This design was run with a modified .lib file in place of the original IHP SG13G2 PDK's. Gate delays, capacitances and power were changed (see the excerpt below), so these are not the results of the original IHP SG13G2. The PDK's .lef, .gds and wire RC files are unchanged.

<file path="config.mk">
export PLATFORM = ihp-sg13g2
export DESIGN_NAME = tnkk_select_array_unit
export DESIGN_NICKNAME = d
export VERILOG_FILES = /design/src/rtl/tnkk_select_array_unit_pkg.sv /design/src/rtl/tnkk_select_array_unit_ternary_select.sv /design/src/rtl/tnkk_select_array_unit.sv
export SDC_FILE = /design/constraint.sdc
export NUM_CORES = 2
export LEC_CHECK = 0
export BUFFER_PORTS_ARGS = -buffer_cell sg13g2_buf_1
export CORE_MARGIN = 30
export CORE_UTILIZATION = 40
export DETAILED_ROUTE_END_ITERATION = 7
export LIB_FILES = /design/modified/sg13g2_stdcell_typ_1p20V_25C.lib
export PLACE_DENSITY = 0.66
export SYNTH_ARGS = -nofsm -noshare
export SYNTH_HDL_FRONTEND = slang
export SYNTH_HIERARCHICAL = 1
export SYNTH_SLANG_ARGS = --single-unit
</file>
<file path="constraint.sdc">
create_clock -name clk -period 1.3 [get_ports clk]
set_input_delay 0 -clock clk [delete_from_list [all_inputs] [get_ports clk]]
set_output_delay 0 -clock clk [all_outputs]
set_load 0.02 [all_outputs]
</file>
<file path="src/rtl/tnkk_select_array_unit_pkg.sv">
// Shared network parameters for the ternary select array: default geometry
// and the 2-bit ternary weight codes.
package tnkk_select_array_unit_pkg;

  localparam int TN_DEF            = 4;
  localparam int FEATURE_WIDTH_DEF = 16;
  localparam int KERNEL_SIZE_DEF   = 3;
  localparam int KERNEL_WIDTH_DEF  = 2;

  // Only the two low weight bits carry meaning; 2'b10 behaves like ZERO.
  localparam logic [1:0] POS  = 2'b01;
  localparam logic [1:0] NEG  = 2'b11;
  localparam logic [1:0] ZERO = 2'b00;

endpackage

</file>
<file path="src/rtl/tnkk_select_array_unit_ternary_select.sv">
// Single ternary lane: passes, negates or zeroes one feature according to
// its weight code. Purely combinational.
module ternary_select_unit
  import tnkk_select_array_unit_pkg::*;
#(
  parameter int FEATURE_WIDTH = FEATURE_WIDTH_DEF,
  parameter int KERNEL_WIDTH  = KERNEL_WIDTH_DEF
) (
  input  logic [FEATURE_WIDTH-1:0] feature,
  input  logic [KERNEL_WIDTH-1:0]  weight,
  output logic [FEATURE_WIDTH-1:0] result
);

  logic [1:0] code;

  always_comb begin
    code   = weight[1:0];
    result = '0;
    case (code)
      POS:     result = feature;
      // Plain wrapping negation: the most negative value maps to itself.
      NEG:     result = '0 - feature;
      default: result = '0;
    endcase
  end

endmodule

</file>
<file path="src/rtl/tnkk_select_array_unit.sv">
// Ternary select array: Tn*K*K independent lanes, each selecting +f, -f or 0,
// registered together with a one-cycle completion strobe.
module tnkk_select_array_unit
  import tnkk_select_array_unit_pkg::*;
#(
  parameter int Tn            = TN_DEF,
  parameter int FEATURE_WIDTH = FEATURE_WIDTH_DEF,
  parameter int KERNEL_SIZE   = KERNEL_SIZE_DEF,
  parameter int KERNEL_WIDTH  = KERNEL_WIDTH_DEF
) (
  input  logic                                                     clk,
  input  logic                                                     rst,
  input  logic                                                     enable,
  input  logic [Tn*KERNEL_SIZE*KERNEL_SIZE*FEATURE_WIDTH-1:0]      feature_in,
  input  logic [Tn*KERNEL_SIZE*KERNEL_SIZE*KERNEL_WIDTH-1:0]       weight_in,
  output logic [Tn*KERNEL_SIZE*KERNEL_SIZE*FEATURE_WIDTH-1:0]      feature_out,
  output logic                                                     ternary_com_done
);

  localparam int N = Tn * KERNEL_SIZE * KERNEL_SIZE;

  logic [N*FEATURE_WIDTH-1:0] lane_result;

  for (genvar j = 0; j < N; j++) begin : g_lane
    ternary_select_unit #(
      .FEATURE_WIDTH (FEATURE_WIDTH),
      .KERNEL_WIDTH  (KERNEL_WIDTH)
    ) u_lane (
      .feature (feature_in[j*FEATURE_WIDTH +: FEATURE_WIDTH]),
      .weight  (weight_in[j*KERNEL_WIDTH +: KERNEL_WIDTH]),
      .result  (lane_result[j*FEATURE_WIDTH +: FEATURE_WIDTH])
    );
  end

  // Handshake: enable high at a rising edge captures all lanes; the next
  // cycle feature_out holds that result and ternary_com_done pulses for
  // exactly that cycle. There is no backpressure, so one result per enabled
  // cycle streams out, and feature_out holds between enables.
  always_ff @(posedge clk or negedge rst) begin
    if (!rst) begin
      feature_out      <= '0;
      ternary_com_done <= 1'b0;
    end else begin
      ternary_com_done <= enable;
      if (enable) begin
        feature_out <= lane_result;
      end
    end
  end

endmodule

</file>
<file path="ihp-sg13g2_excerpts/config.mk">
# From ihp-sg13g2/config.mk (excerpt)
# The design's config.mk overrides what is set with ?=.
export DONT_USE_CELLS += \
sg13g2_lgcp_1 \
sg13g2_sighold \
sg13g2_slgcp_1 \
sg13g2_dfrbp_2
export CORE_MARGIN ?= 17.5
export PLACE_DENSITY ?= 0.65
export MIN_ROUTING_LAYER    ?= Metal2
export MAX_ROUTING_LAYER    ?= Metal5
</file>
<file path="ihp-sg13g2_excerpts/tech.lef">
# From ihp-sg13g2/lef/sg13g2_tech.lef (excerpt)
LAYER Metal1
  TYPE ROUTING ;
  DIRECTION HORIZONTAL ;
  PITCH 0.42 ;
  WIDTH 0.16 ;
END Metal1
LAYER Metal2
  TYPE ROUTING ;
  DIRECTION VERTICAL ;
  PITCH 0.48 ;
  WIDTH 0.20 ;
END Metal2
LAYER Metal3
  TYPE ROUTING ;
  DIRECTION HORIZONTAL ;
  PITCH 0.42 ;
  WIDTH 0.20 ;
END Metal3
LAYER Metal4
  TYPE ROUTING ;
  DIRECTION VERTICAL ;
  PITCH 0.48 ;
  WIDTH 0.20 ;
END Metal4
LAYER Metal5
  TYPE ROUTING ;
  DIRECTION HORIZONTAL ;
  PITCH 0.42 ;
  WIDTH 0.20 ;
END Metal5
# From ihp-sg13g2/lef/sg13g2_stdcell.lef (excerpt)
SITE CoreSite
  CLASS CORE ;
  SIZE 0.48 BY 3.78 ;
END CoreSite
</file>
<file path="ihp-sg13g2_excerpts/setRC.tcl">
# From ihp-sg13g2/setRC.tcl (excerpt)
# kohm/um and pF/um, for estimates until the routed wires are extracted.
set_layer_rc -layer Metal2 -resistance 2.53519E-03 -capacitance 1.69121E-04
set_layer_rc -layer Metal3 -resistance 1.54329E-03 -capacitance 1.82832E-04
set_layer_rc -layer Metal4 -resistance 6.31424E-04 -capacitance 1.66454E-04
set_layer_rc -layer Metal5 -resistance 6.84051E-04 -capacitance 8.57431E-05
set_wire_rc -signal -resistance 2.07259E-03 -capacitance 1.73072E-04
set_wire_rc -clock -resistance 2.48603E-03 -capacitance 1.44812E-04
</file>
<file path="ihp-sg13g2_excerpts/modified/cells.lib">
/* Modified .lib (not the original IHP SG13G2 values) */
/* An excerpt, not the whole library; the values are the modified ones that the flow read. Cells:
   for some kinds of gate, the type with the most total area after synthesis. Some cells of the
   worst setup path after synthesis are included. Some of that path's arcs have their delay table,
   with only the index points near the path's slews and loads. Of an arc's conditions, only those
   that set its delay on the path are kept. Further tables are examples, with their first few index
   points only. Other cells, attributes and tables are omitted. */
/* /design/modified/sg13g2_stdcell_typ_1p20V_25C.lib (modified) */
library (sg13g2_stdcell_typ_1p20V_25C) {
  delay_model : table_lookup;
  capacitive_load_unit (1,pf);
  leakage_power_unit : "1pW";
  time_unit : "1ns";
  voltage_unit : "1V";
  input_threshold_pct_fall : 50;
  input_threshold_pct_rise : 50;
  nom_voltage : 1.2;
  output_threshold_pct_fall : 50;
  output_threshold_pct_rise : 50;
  slew_lower_threshold_pct_fall : 20;
  slew_lower_threshold_pct_rise : 20;
  slew_upper_threshold_pct_fall : 80;
  slew_upper_threshold_pct_rise : 80;
  power_lut_template (POWER_7x7ds1) {
    variable_1 : input_transition_time;
    variable_2 : total_output_net_capacitance;
  }
  lu_table_template (TIMING_DELAY_7x7ds1) {
    variable_1 : input_net_transition;
    variable_2 : total_output_net_capacitance;
  }
  power_lut_template (passive_POWER_7x1ds1) {
    variable_1 : input_transition_time;
  }
  cell (sg13g2_a21oi_1) {
    area : 9.072;
    cell_leakage_power : 66.3967;
    pin (Y) {
      direction : "output";
      function : "!((A1*A2)+B1)";
      timing () {
        related_pin : "A2";
        timing_sense : negative_unate;
        timing_type : combinational;
        cell_fall (TIMING_DELAY_7x7ds1) {
          index_1 ("0.0186, 0.0966, 0.174");
          index_2 ("0.001, 0.0234, 0.039");
          values ( \
            "0.0402283, 0.127184, 0.186073", \
            "0.0667232, 0.161536, 0.220914", \
            "0.0841394, 0.191289, 0.253057" \
          );
        }
      }
    }
    pin (A1) {
      direction : "input";
      capacitance : 0.00304406;
      rise_capacitance : 0.00301578;
      fall_capacitance : 0.00307234;
    }
    pin (A2) {
      direction : "input";
      capacitance : 0.00307998;
      rise_capacitance : 0.00312678;
      fall_capacitance : 0.00303319;
    }
    pin (B1) {
      direction : "input";
      capacitance : 0.00290707;
      rise_capacitance : 0.00297829;
      fall_capacitance : 0.00283587;
    }
  }
  cell (sg13g2_and2_1) {
    area : 9.072;
    cell_leakage_power : 60.5484;
    pin (X) {
      direction : "output";
      function : "(A*B)";
      timing () {
        related_pin : "A";
        timing_sense : positive_unate;
        timing_type : combinational;
        cell_rise (TIMING_DELAY_7x7ds1) {
          index_1 ("0.0186, 0.0966");
          index_2 ("0.001, 0.0234");
          values ( \
            "0.107402, 0.218833", \
            "0.159549, 0.272557" \
          );
        }
      }
    }
    pin (A) {
      direction : "input";
      capacitance : 0.00231373;
      rise_capacitance : 0.00231538;
      fall_capacitance : 0.00231207;
    }
    pin (B) {
      direction : "input";
      capacitance : 0.00230787;
      rise_capacitance : 0.00235644;
      fall_capacitance : 0.00225929;
    }
  }
  cell (sg13g2_buf_16) {
    area : 45.36;
    cell_leakage_power : 872.796;
    pin (X) {
      direction : "output";
      function : "A";
    }
    pin (A) {
      direction : "input";
      capacitance : 0.0197779;
      rise_capacitance : 0.0201095;
      fall_capacitance : 0.0194462;
    }
  }
  cell (sg13g2_buf_4) {
    area : 14.5152;
    pin (X) {
      direction : "output";
      function : "A";
      timing () {
        related_pin : "A";
        timing_sense : positive_unate;
        timing_type : combinational;
        cell_fall (TIMING_DELAY_7x7ds1) {
          index_1 ("0.0186, 0.0966");
          index_2 ("0.001, 0.0936, 0.156");
          values ( \
            "0.0824269, 0.167173, 0.213918", \
            "0.131796, 0.217873, 0.264825" \
          );
        }
      }
    }
    pin (A) {
      direction : "input";
      capacitance : 0.00429449;
      rise_capacitance : 0.00447667;
      fall_capacitance : 0.00411233;
    }
  }
  cell (sg13g2_dfrbpq_1) {
    area : 48.9888;
    cell_leakage_power : 326.73;
    pin (Q) {
      direction : "output";
      function : "IQ";
      timing () {
        related_pin : "CLK";
        timing_sense : non_unate;
        timing_type : rising_edge;
        cell_rise (TIMING_DELAY_7x7ds1) {
          index_1 ("0.0186, 0.0966");
          index_2 ("0.001, 0.0234, 0.039");
          values ( \
            "0.203206, 0.288023, 0.344334", \
            "0.252048, 0.337613, 0.394074" \
          );
        }
      }
    }
    pin (CLK) {
      direction : "input";
      capacitance : 0.00332362;
      rise_capacitance : 0.00356322;
      fall_capacitance : 0.00304408;
      internal_power () {
        rise_power (passive_POWER_7x1ds1) {
          index_1 ("0.0186, 0.0966");
          values ( \
            "0.00938978, 0.00906142" \
          );
        }
      }
    }
    pin (D) {
      direction : "input";
      capacitance : 0.00170354;
      rise_capacitance : 0.00169144;
      fall_capacitance : 0.00171566;
    }
    pin (RESET_B) {
      direction : "input";
      capacitance : 0.00610399;
      rise_capacitance : 0.00611591;
      fall_capacitance : 0.00609406;
    }
    ff (IQ,IQN) {
      clear : "RESET_B'";
      clocked_on : "CLK";
      next_state : "D";
    }
  }
  cell (sg13g2_inv_1) {
    area : 5.4432;
    cell_leakage_power : 26.4613;
    pin (Y) {
      direction : "output";
      function : "!(A)";
      timing () {
        related_pin : "A";
        timing_sense : negative_unate;
        timing_type : combinational;
        cell_rise (TIMING_DELAY_7x7ds1) {
          index_1 ("0.0186, 0.0966, 0.174");
          index_2 ("0.001, 0.0234");
          values ( \
            "0.0203591, 0.0840479", \
            "0.0394351, 0.126105", \
            "0.0489647, 0.15942" \
          );
        }
      }
    }
    pin (A) {
      direction : "input";
      capacitance : 0.00318287;
      rise_capacitance : 0.00324031;
      fall_capacitance : 0.00312544;
    }
  }
  cell (sg13g2_mux2_1) {
    area : 18.144;
    cell_leakage_power : 150.267;
    pin (X) {
      direction : "output";
      function : "(!S*A0)+(S*A1)";
      timing () {
        related_pin : "A1";
        timing_sense : positive_unate;
        timing_type : combinational;
        cell_fall (TIMING_DELAY_7x7ds1) {
          index_1 ("0.0186, 0.0966");
          index_2 ("0.001, 0.0234, 0.039");
          values ( \
            "0.15422, 0.273111, 0.332763", \
            "0.204593, 0.325055, 0.385017" \
          );
        }
      }
      timing () {
        related_pin : "S";
        timing_sense : positive_unate;
        timing_type : combinational;
        when : "(!A0 * A1)";
        cell_fall (TIMING_DELAY_7x7ds1) {
          index_1 ("0.0186, 0.0966, 0.174");
          index_2 ("0.001, 0.0234");
          values ( \
            "0.172087, 0.276824", \
            "0.220565, 0.325664", \
            "0.255494, 0.362731" \
          );
        }
      }
      internal_power () {
        related_pin : "S";
        rise_power (POWER_7x7ds1) {
          index_1 ("0.0186, 0.0966, 0.174");
          index_2 ("0.001, 0.0234, 0.039");
          values ( \
            "0.00807833, 0.00841706, 0.00844153", \
            "0.00799703, 0.00831859, 0.00837057", \
            "0.00796926, 0.00822781, 0.00828263" \
          );
        }
      }
    }
    pin (A0) {
      direction : "input";
      capacitance : 0.00297519;
      rise_capacitance : 0.00302062;
      fall_capacitance : 0.00292975;
    }
    pin (A1) {
      direction : "input";
      capacitance : 0.00308653;
      rise_capacitance : 0.00313178;
      fall_capacitance : 0.00304128;
    }
    pin (S) {
      direction : "input";
      capacitance : 0.00540383;
      rise_capacitance : 0.00545335;
      fall_capacitance : 0.00535431;
    }
  }
  cell (sg13g2_nand2_1) {
    area : 7.2576;
    cell_leakage_power : 38.1854;
    pin (Y) {
      direction : "output";
      function : "!(A*B)";
      timing () {
        related_pin : "A";
        timing_sense : negative_unate;
        timing_type : combinational;
        cell_rise (TIMING_DELAY_7x7ds1) {
          index_1 ("0.0186, 0.0966");
          index_2 ("0.001, 0.0234");
          values ( \
            "0.0354401, 0.135502", \
            "0.0681807, 0.20204" \
          );
        }
      }
    }
    pin (A) {
      direction : "input";
      capacitance : 0.00277049;
      rise_capacitance : 0.00281053;
      fall_capacitance : 0.00273045;
    }
    pin (B) {
      direction : "input";
      capacitance : 0.002859;
      rise_capacitance : 0.00297219;
      fall_capacitance : 0.00274579;
    }
  }
  cell (sg13g2_nor2_1) {
    area : 7.2576;
    cell_leakage_power : 44.7787;
    pin (Y) {
      direction : "output";
      function : "!(A+B)";
    }
    pin (A) {
      direction : "input";
      capacitance : 0.00386166;
      rise_capacitance : 0.00382547;
      fall_capacitance : 0.00389786;
    }
    pin (B) {
      direction : "input";
      capacitance : 0.00370721;
      rise_capacitance : 0.00380082;
      fall_capacitance : 0.00361358;
    }
  }
  cell (sg13g2_nor3_2) {
    area : 16.3296;
    pin (Y) {
      direction : "output";
      function : "!(A+B+C)";
      timing () {
        related_pin : "A";
        timing_sense : negative_unate;
        timing_type : combinational;
        cell_rise (TIMING_DELAY_7x7ds1) {
          index_1 ("0.0186, 0.0966, 0.174");
          index_2 ("0.001, 0.0468");
          values ( \
            "0.0712168, 0.280003", \
            "0.0967882, 0.307908", \
            "0.111971, 0.33008" \
          );
        }
      }
    }
    pin (A) {
      direction : "input";
      capacitance : 0.00731481;
      rise_capacitance : 0.00723127;
      fall_capacitance : 0.00739835;
    }
    pin (B) {
      direction : "input";
      capacitance : 0.00730479;
      rise_capacitance : 0.00730269;
      fall_capacitance : 0.00730687;
    }
    pin (C) {
      direction : "input";
      capacitance : 0.00707625;
      rise_capacitance : 0.0072938;
      fall_capacitance : 0.00685869;
    }
  }
  cell (sg13g2_o21ai_1) {
    area : 9.072;
    cell_leakage_power : 68.3856;
    pin (Y) {
      direction : "output";
      function : "!((A1+A2)*B1)";
      timing () {
        related_pin : "A1";
        timing_sense : negative_unate;
        timing_type : combinational;
        cell_rise (TIMING_DELAY_7x7ds1) {
          index_1 ("0.0186, 0.0966, 0.174");
          index_2 ("0.001, 0.0234");
          values ( \
            "0.104941, 0.351094", \
            "0.149697, 0.40197", \
            "0.178798, 0.445511" \
          );
        }
      }
    }
    pin (A1) {
      direction : "input";
      capacitance : 0.00384357;
      rise_capacitance : 0.00394917;
      fall_capacitance : 0.00373797;
    }
    pin (A2) {
      direction : "input";
      capacitance : 0.00380828;
      rise_capacitance : 0.0040214;
      fall_capacitance : 0.00359517;
    }
    pin (B1) {
      direction : "input";
      capacitance : 0.00365898;
      rise_capacitance : 0.00376157;
      fall_capacitance : 0.00355639;
    }
  }
  cell (sg13g2_or3_1) {
    area : 12.7008;
    cell_leakage_power : 76.8115;
    pin (X) {
      direction : "output";
      function : "(A+B+C)";
      internal_power () {
        related_pin : "C";
        rise_power (POWER_7x7ds1) {
          index_1 ("0.0186, 0.0966");
          index_2 ("0.001, 0.0234, 0.039");
          values ( \
            "0.00449471, 0.00485439, 0.00484438", \
            "0.00427417, 0.0045422, 0.00462271" \
          );
        }
      }
    }
    pin (A) {
      direction : "input";
      capacitance : 0.0025164;
      rise_capacitance : 0.00252667;
      fall_capacitance : 0.00250615;
    }
    pin (B) {
      direction : "input";
      capacitance : 0.0024518;
      rise_capacitance : 0.00248745;
      fall_capacitance : 0.00241615;
    }
    pin (C) {
      direction : "input";
      capacitance : 0.00233099;
      rise_capacitance : 0.00242441;
      fall_capacitance : 0.00223758;
    }
  }
  cell (sg13g2_or4_1) {
    area : 14.5152;
    pin (X) {
      direction : "output";
      function : "(A+B+C+D)";
      timing () {
        related_pin : "A";
        timing_sense : positive_unate;
        timing_type : combinational;
        cell_fall (TIMING_DELAY_7x7ds1) {
          index_1 ("0.0186, 0.0966");
          index_2 ("0.001, 0.0234");
          values ( \
            "0.204958, 0.300621", \
            "0.233761, 0.329402" \
          );
        }
      }
    }
    pin (A) {
      direction : "input";
      capacitance : 0.00251021;
      rise_capacitance : 0.00252299;
      fall_capacitance : 0.00249744;
    }
    pin (B) {
      direction : "input";
      capacitance : 0.00242224;
      rise_capacitance : 0.00245628;
      fall_capacitance : 0.0023882;
    }
    pin (C) {
      direction : "input";
      capacitance : 0.00239046;
      rise_capacitance : 0.00243991;
      fall_capacitance : 0.00234102;
    }
    pin (D) {
      direction : "input";
      capacitance : 0.00231082;
      rise_capacitance : 0.00241197;
      fall_capacitance : 0.00220967;
    }
  }
  cell (sg13g2_xor2_1) {
    area : 14.5152;
    cell_leakage_power : 151.55;
    pin (X) {
      direction : "output";
      function : "(A^B)";
      timing () {
        related_pin : "A";
        timing_sense : non_unate;
        timing_type : combinational;
        cell_rise (TIMING_DELAY_7x7ds1) {
          index_1 ("0.0186, 0.0966");
          index_2 ("0.001, 0.0234");
          values ( \
            "0.0657733, 0.213547", \
            "0.0978204, 0.250619" \
          );
        }
      }
    }
    pin (A) {
      direction : "input";
      capacitance : 0.00695178;
      rise_capacitance : 0.00703452;
      fall_capacitance : 0.00686902;
    }
    pin (B) {
      direction : "input";
      capacitance : 0.00621409;
      rise_capacitance : 0.00631229;
      fall_capacitance : 0.00611588;
    }
  }
}
</file>
Results with the modified .lib:
Cells and area after synthesis, for the excerpt's cell types
Cells by type
  dfrbpq_1: count 577, area 28266.5 um2
  mux2_1: count 684, area 12410.5 um2
  or3_1: count 252, area 3200.6 um2
  xor2_1: count 216, area 3135.3 um2
  a21oi_1: count 324, area 2939.3 um2
  o21ai_1: count 324, area 2939.3 um2
  nor2_1: count 396, area 2874.0 um2
  buf_16: count 61, area 2767.0 um2
  and2_1: count 180, area 1633.0 um2
  or4_1: count 72, area 1045.1 um2
  nand2_1: count 108, area 783.8 um2
  nor3_2: count 36, area 587.9 um2
  buf_4: count 36, area 522.5 um2
  inv_1: count 72, area 391.9 um2
  types not in the excerpt (5): count 399, area 3859.2 um2
  total: count 3737, area 67356.0 um2

Cell delays on the worst setup path before layout
Ideal clock, no wire load.
Launch
  kind: input port to flip-flop
  input arrival: 0.0000 ns
Arcs
  or4_1: timing arc A to X, edge in and out fall to fall, input slew 0.0000 ns, load 0.0041 pF, cell delay 0.2114 ns, output arrival 0.2114 ns
  buf_4: timing arc A to X, edge in and out fall to fall, input slew 0.0502 ns, load 0.0366 pF, cell delay 0.1352 ns, output arrival 0.3466 ns
  nor3_2: timing arc A to Y, edge in and out fall to rise, input slew 0.0569 ns, load 0.0127 pF, cell delay 0.1374 ns, output arrival 0.4840 ns
  a21oi_1: timing arc A2 to Y, edge in and out rise to fall, input slew 0.1252 ns, load 0.0054 pF, cell delay 0.0925 ns, output arrival 0.5765 ns
  mux2_1: timing arc S to X, edge in and out fall to fall, input slew 0.0679 ns, load 0.0030 pF, cell delay 0.2123 ns, output arrival 0.7888 ns
  mux2_1: timing arc A1 to X, edge in and out fall to fall, input slew 0.0566 ns, load 0.0017 pF, cell delay 0.1826 ns, output arrival 0.9714 ns
At the end point
  arrival: 0.9714 ns
  data required time: 1.1314 ns
  setup slack: 0.1600 ns

Results with the modified .lib:
==> key figures <==
Run status
  – Status: finished with violations
  – Failing checks: max-fanout violations, negative setup slack

Die
  – Die ar.: 221000 um2
  – Chip width: 470 um
  – I/O pins: 1228
  – N_taps: 0
  – FP Rows: 108
  – Core Region: 167000 um2
  – Starting density of the core: 40.2%
  – Height of the die: 470 um

Setup path
  – Worst EP arrival: 1.84 ns
  – R2r endpoint: feature_out[47]
  – Setup slack, reg-to-reg: 0.15 ns
  – Critical Path End: feature_out[521]
  – Critical Path Fanout Max: 8
  – FF-to-FF Start: feature_out[47]
  – CP required: 1.64 ns
  – CP Launch Type: primary input
  – CP Class: in -> reg
  – Worst Setup SP: feature_in[513]
  – Setup crit end kind: register
  – R2R cell count: 2

Logic synthesis
  – Post-synthesis sequential area ratio: 42.0%
  – Ys Warns: 39
  – Yosys reg bits: 577
  – Mean Syn Cell Area: 18.0 um2
  – Mapped cell area: 67400 um2
  – Synth cell types: 19
  – Mapped Cells: 3737
  – Top cell type's share of synthesized area: 42.0%
  – Synth top area cells: dfrbpq_1 (42%), mux2_1 (18%), or3_1 (4.8%)
  – Synth area leader: dfrbpq_1
  – Mapped Nets: 4388

Placed design
  – Final GP Congestion: 0.672
  – I/O Buffers: 1227
  – DP HPWL: 189000 um
  – Total placed cells including tap cells: 5621

Timing
  – Final worst slack: -0.199 ns
  – RSZ-0062 raised after global routing: true
  – Clk_skew: 0 ns
  – Achievable Freq: 667 MHz
  – Hold Fails Final Rpt: 0
  – Final slew viol count: 0
  – Max-Slew Margin vs Limit: 85.2%
  – Final min period: 1.50 ns
  – Min Hold Slack: 0.0889 ns
  – Worst-margin pin slew: 0.372 ns
  – Max-fanout violation count: 1
  – Setup violations, final: 181
  – Final cycle utilization of the critical path: 115%

Power and ir drop
  – VDD IR max: 17.2 mV
  – Sequential share of power: 46.3%
  – NetSw: 12.4 mW
  – Comb power frac: 18.9%
  – LEAKAGE: 3800 nW
  – Int Pwr: 37.6 mW
  – Clock Power Share: 34.8%
  – Pwr Density: 531 nW/um2
  – Net Sw Frac: 24.7%

Worst hold path
  – Worst hold path type: in -> reg

Cells and area
  – Finished Layout Cells: 6255
  – Fill cells: 8622
  – Area Overhead vs Synth: 39.9%
  – Register area: 28300 um2
  – Nets: 6895
  – Share of cells above drive strength 1: 6.83%
  – Footprint of the multi-input gates: 35100 um2

CTS
  – TritonCTS clock tree: done
  – Clock slew at reported path FFs: 0.03 ns
  – Clk sinks: 577
  – Max clock buf depth: 3
  – Later-pin clock latency in the skew report: 0.50 ns
  – H-tree level count: 4
  – Root Buffer: buf_16
  – Num CTS Buffers: 90

Drt
  – Drt wl/cell: 37.2 um
  – Final WL: 233000 um
  – Via count: 39231
  – Initial DRC Count: 2868
  – Vias per cell: 6.27
  – Post-route ant nets: 0
  – DRC: 0
  – Pre-antenna DRT Iters: 7

GRT
  – Grt ovf: 0
  – Gr usage total: 12.9%
  – First-pass GRT wire length: 320000 um
  – Vias in the first global route: 38642
  – Initial antenna violation count: 11
  – Pin count of the biggest net entering global routing: 17

Flow run
  – Max Cap Violations: 0
## worst max-delay path, stage by stage
cell	delay [ns]
dlygate4sd3_1	0.48
buf_1	0.14
or4_1	0.38
buf_1	0.17
nor4_1	0.22
o21ai_1	0.17
a21oi_1	0.10
mux2_1	0.18
## area by class of cell
class | instances | share of cell area (%)
diodes | 4 | 0.0231
clock buffers | 98 | 4.72
inverters | 72 | 0.416
multi-input cells | 2916 | 37.3
repair buffers | 2587 | 27.5
flip-flops and latches | 577 | 30.0
clock inverters | 1 | 0.00578
## through the flow
stage | setup TNS [ns] | area (um2) | utilization (%) | setup slack [ns] | total power [mW]
finish | -9.56 | 94200 | 56.3 | -0.199 | 50.0
global route | -0.561 | 94200 | 56.3 | -0.122 | 51.5
CTS | 0 | 93100 | 55.6 | 0.00247 | 49.8
detailed placement | -22.32 | 80500 | 48.1 | -0.366 | 31.5
global placement | -7.35 | 80500 | 48.1 | -0.175 | 31.4
floorplan | 0 | 67400 | - | 0.160 | 27.4
## cell usage in the layout, fill, tap and decap left out, drive strengths merged, types with 73 or more instances in the layout
| master | count |
|---|---|
| dfrbpq | 577 |
| nor4 | 180 |
| a21oi | 324 |
| inv | 73 |
| o21ai | 324 |
| or2 | 108 |
| xor2 | 216 |
| mux2 | 684 |
| dlygate4sd3 | 528 |
| or3 | 252 |
| buf | 2152 |
| nor2 | 396 |
| and2 | 180 |
| nand2 | 108 |
## worst min-delay path by stage
stage,from,slack [ns],depth (start not counted),to
global route,feature_in[16],0.003,4,feature_out[16]
floorplan,enable,0.04,0,ternary_com_done
CTS,weight_in[38],0.0006,4,feature_out[307]
finish,feature_in[191],0.09,4,feature_out[191]
detailed placement,ternary_com_done,0.36,1,ternary_com_done
global placement,ternary_com_done,0.36,1,ternary_com_done
## Yosys cell counts, drive strengths merged
library cell  count
a21oi           324
and2            180
buf             172
dfrbpq          577
inv              72
mux2            684
nand2           108
nor2            396
nor3             72
nor4            180
o21ai           324
or2             108
or3             252
or4              72
xor2            216
## power by group through the flow
stage | registers, mW | clock network, mW | logic (mW)
global placement | 23.3 | 0 | 8.07
detailed placement | 23.3 | 0 | 8.16
global route | 23.3 | 18.2 | 10.1
floorplan | 24.0 | 0 | 3.41
CTS | 23.2 | 17.5 | 9.19
finish | 23.2 | 17.4 | 9.45
## cell families after synthesis
kind of cell	count (synthesis)	synth area share, %
AOI/OAI and AO/OA	648	8.73
xor gates and xnor gates	216	4.65
buffers and inverters	244	6.35
DFF	577	42.0
muxes	684	18.4
and+or+nand+nor	1368	19.9
## sequential cells by signal, indices dropped and copies added, names as in the netlist
signal and count:
ternary_com_done 1, feature_out 576
## routing by layer
layer / GRT usage, % / wire, um / part of all wire [%]
Metal5: 0.0654 / 564 / 0.24
Metal3: 21.4 / 106000 / 45
Metal2: 29.6 / 111000 / 48
Metal4: 1.40 / 14900 / 6.4
## repair_timing
item                                   CTS  global route
endpoints found under the hold margin  455            45
setup endpoints to repair                2           101
setup buffers                            0            23
hold buffers                           494            39
pin swaps                                0            45
resized for setup                        3            95
Note: power is estimated with default switching activity, not from simulation.
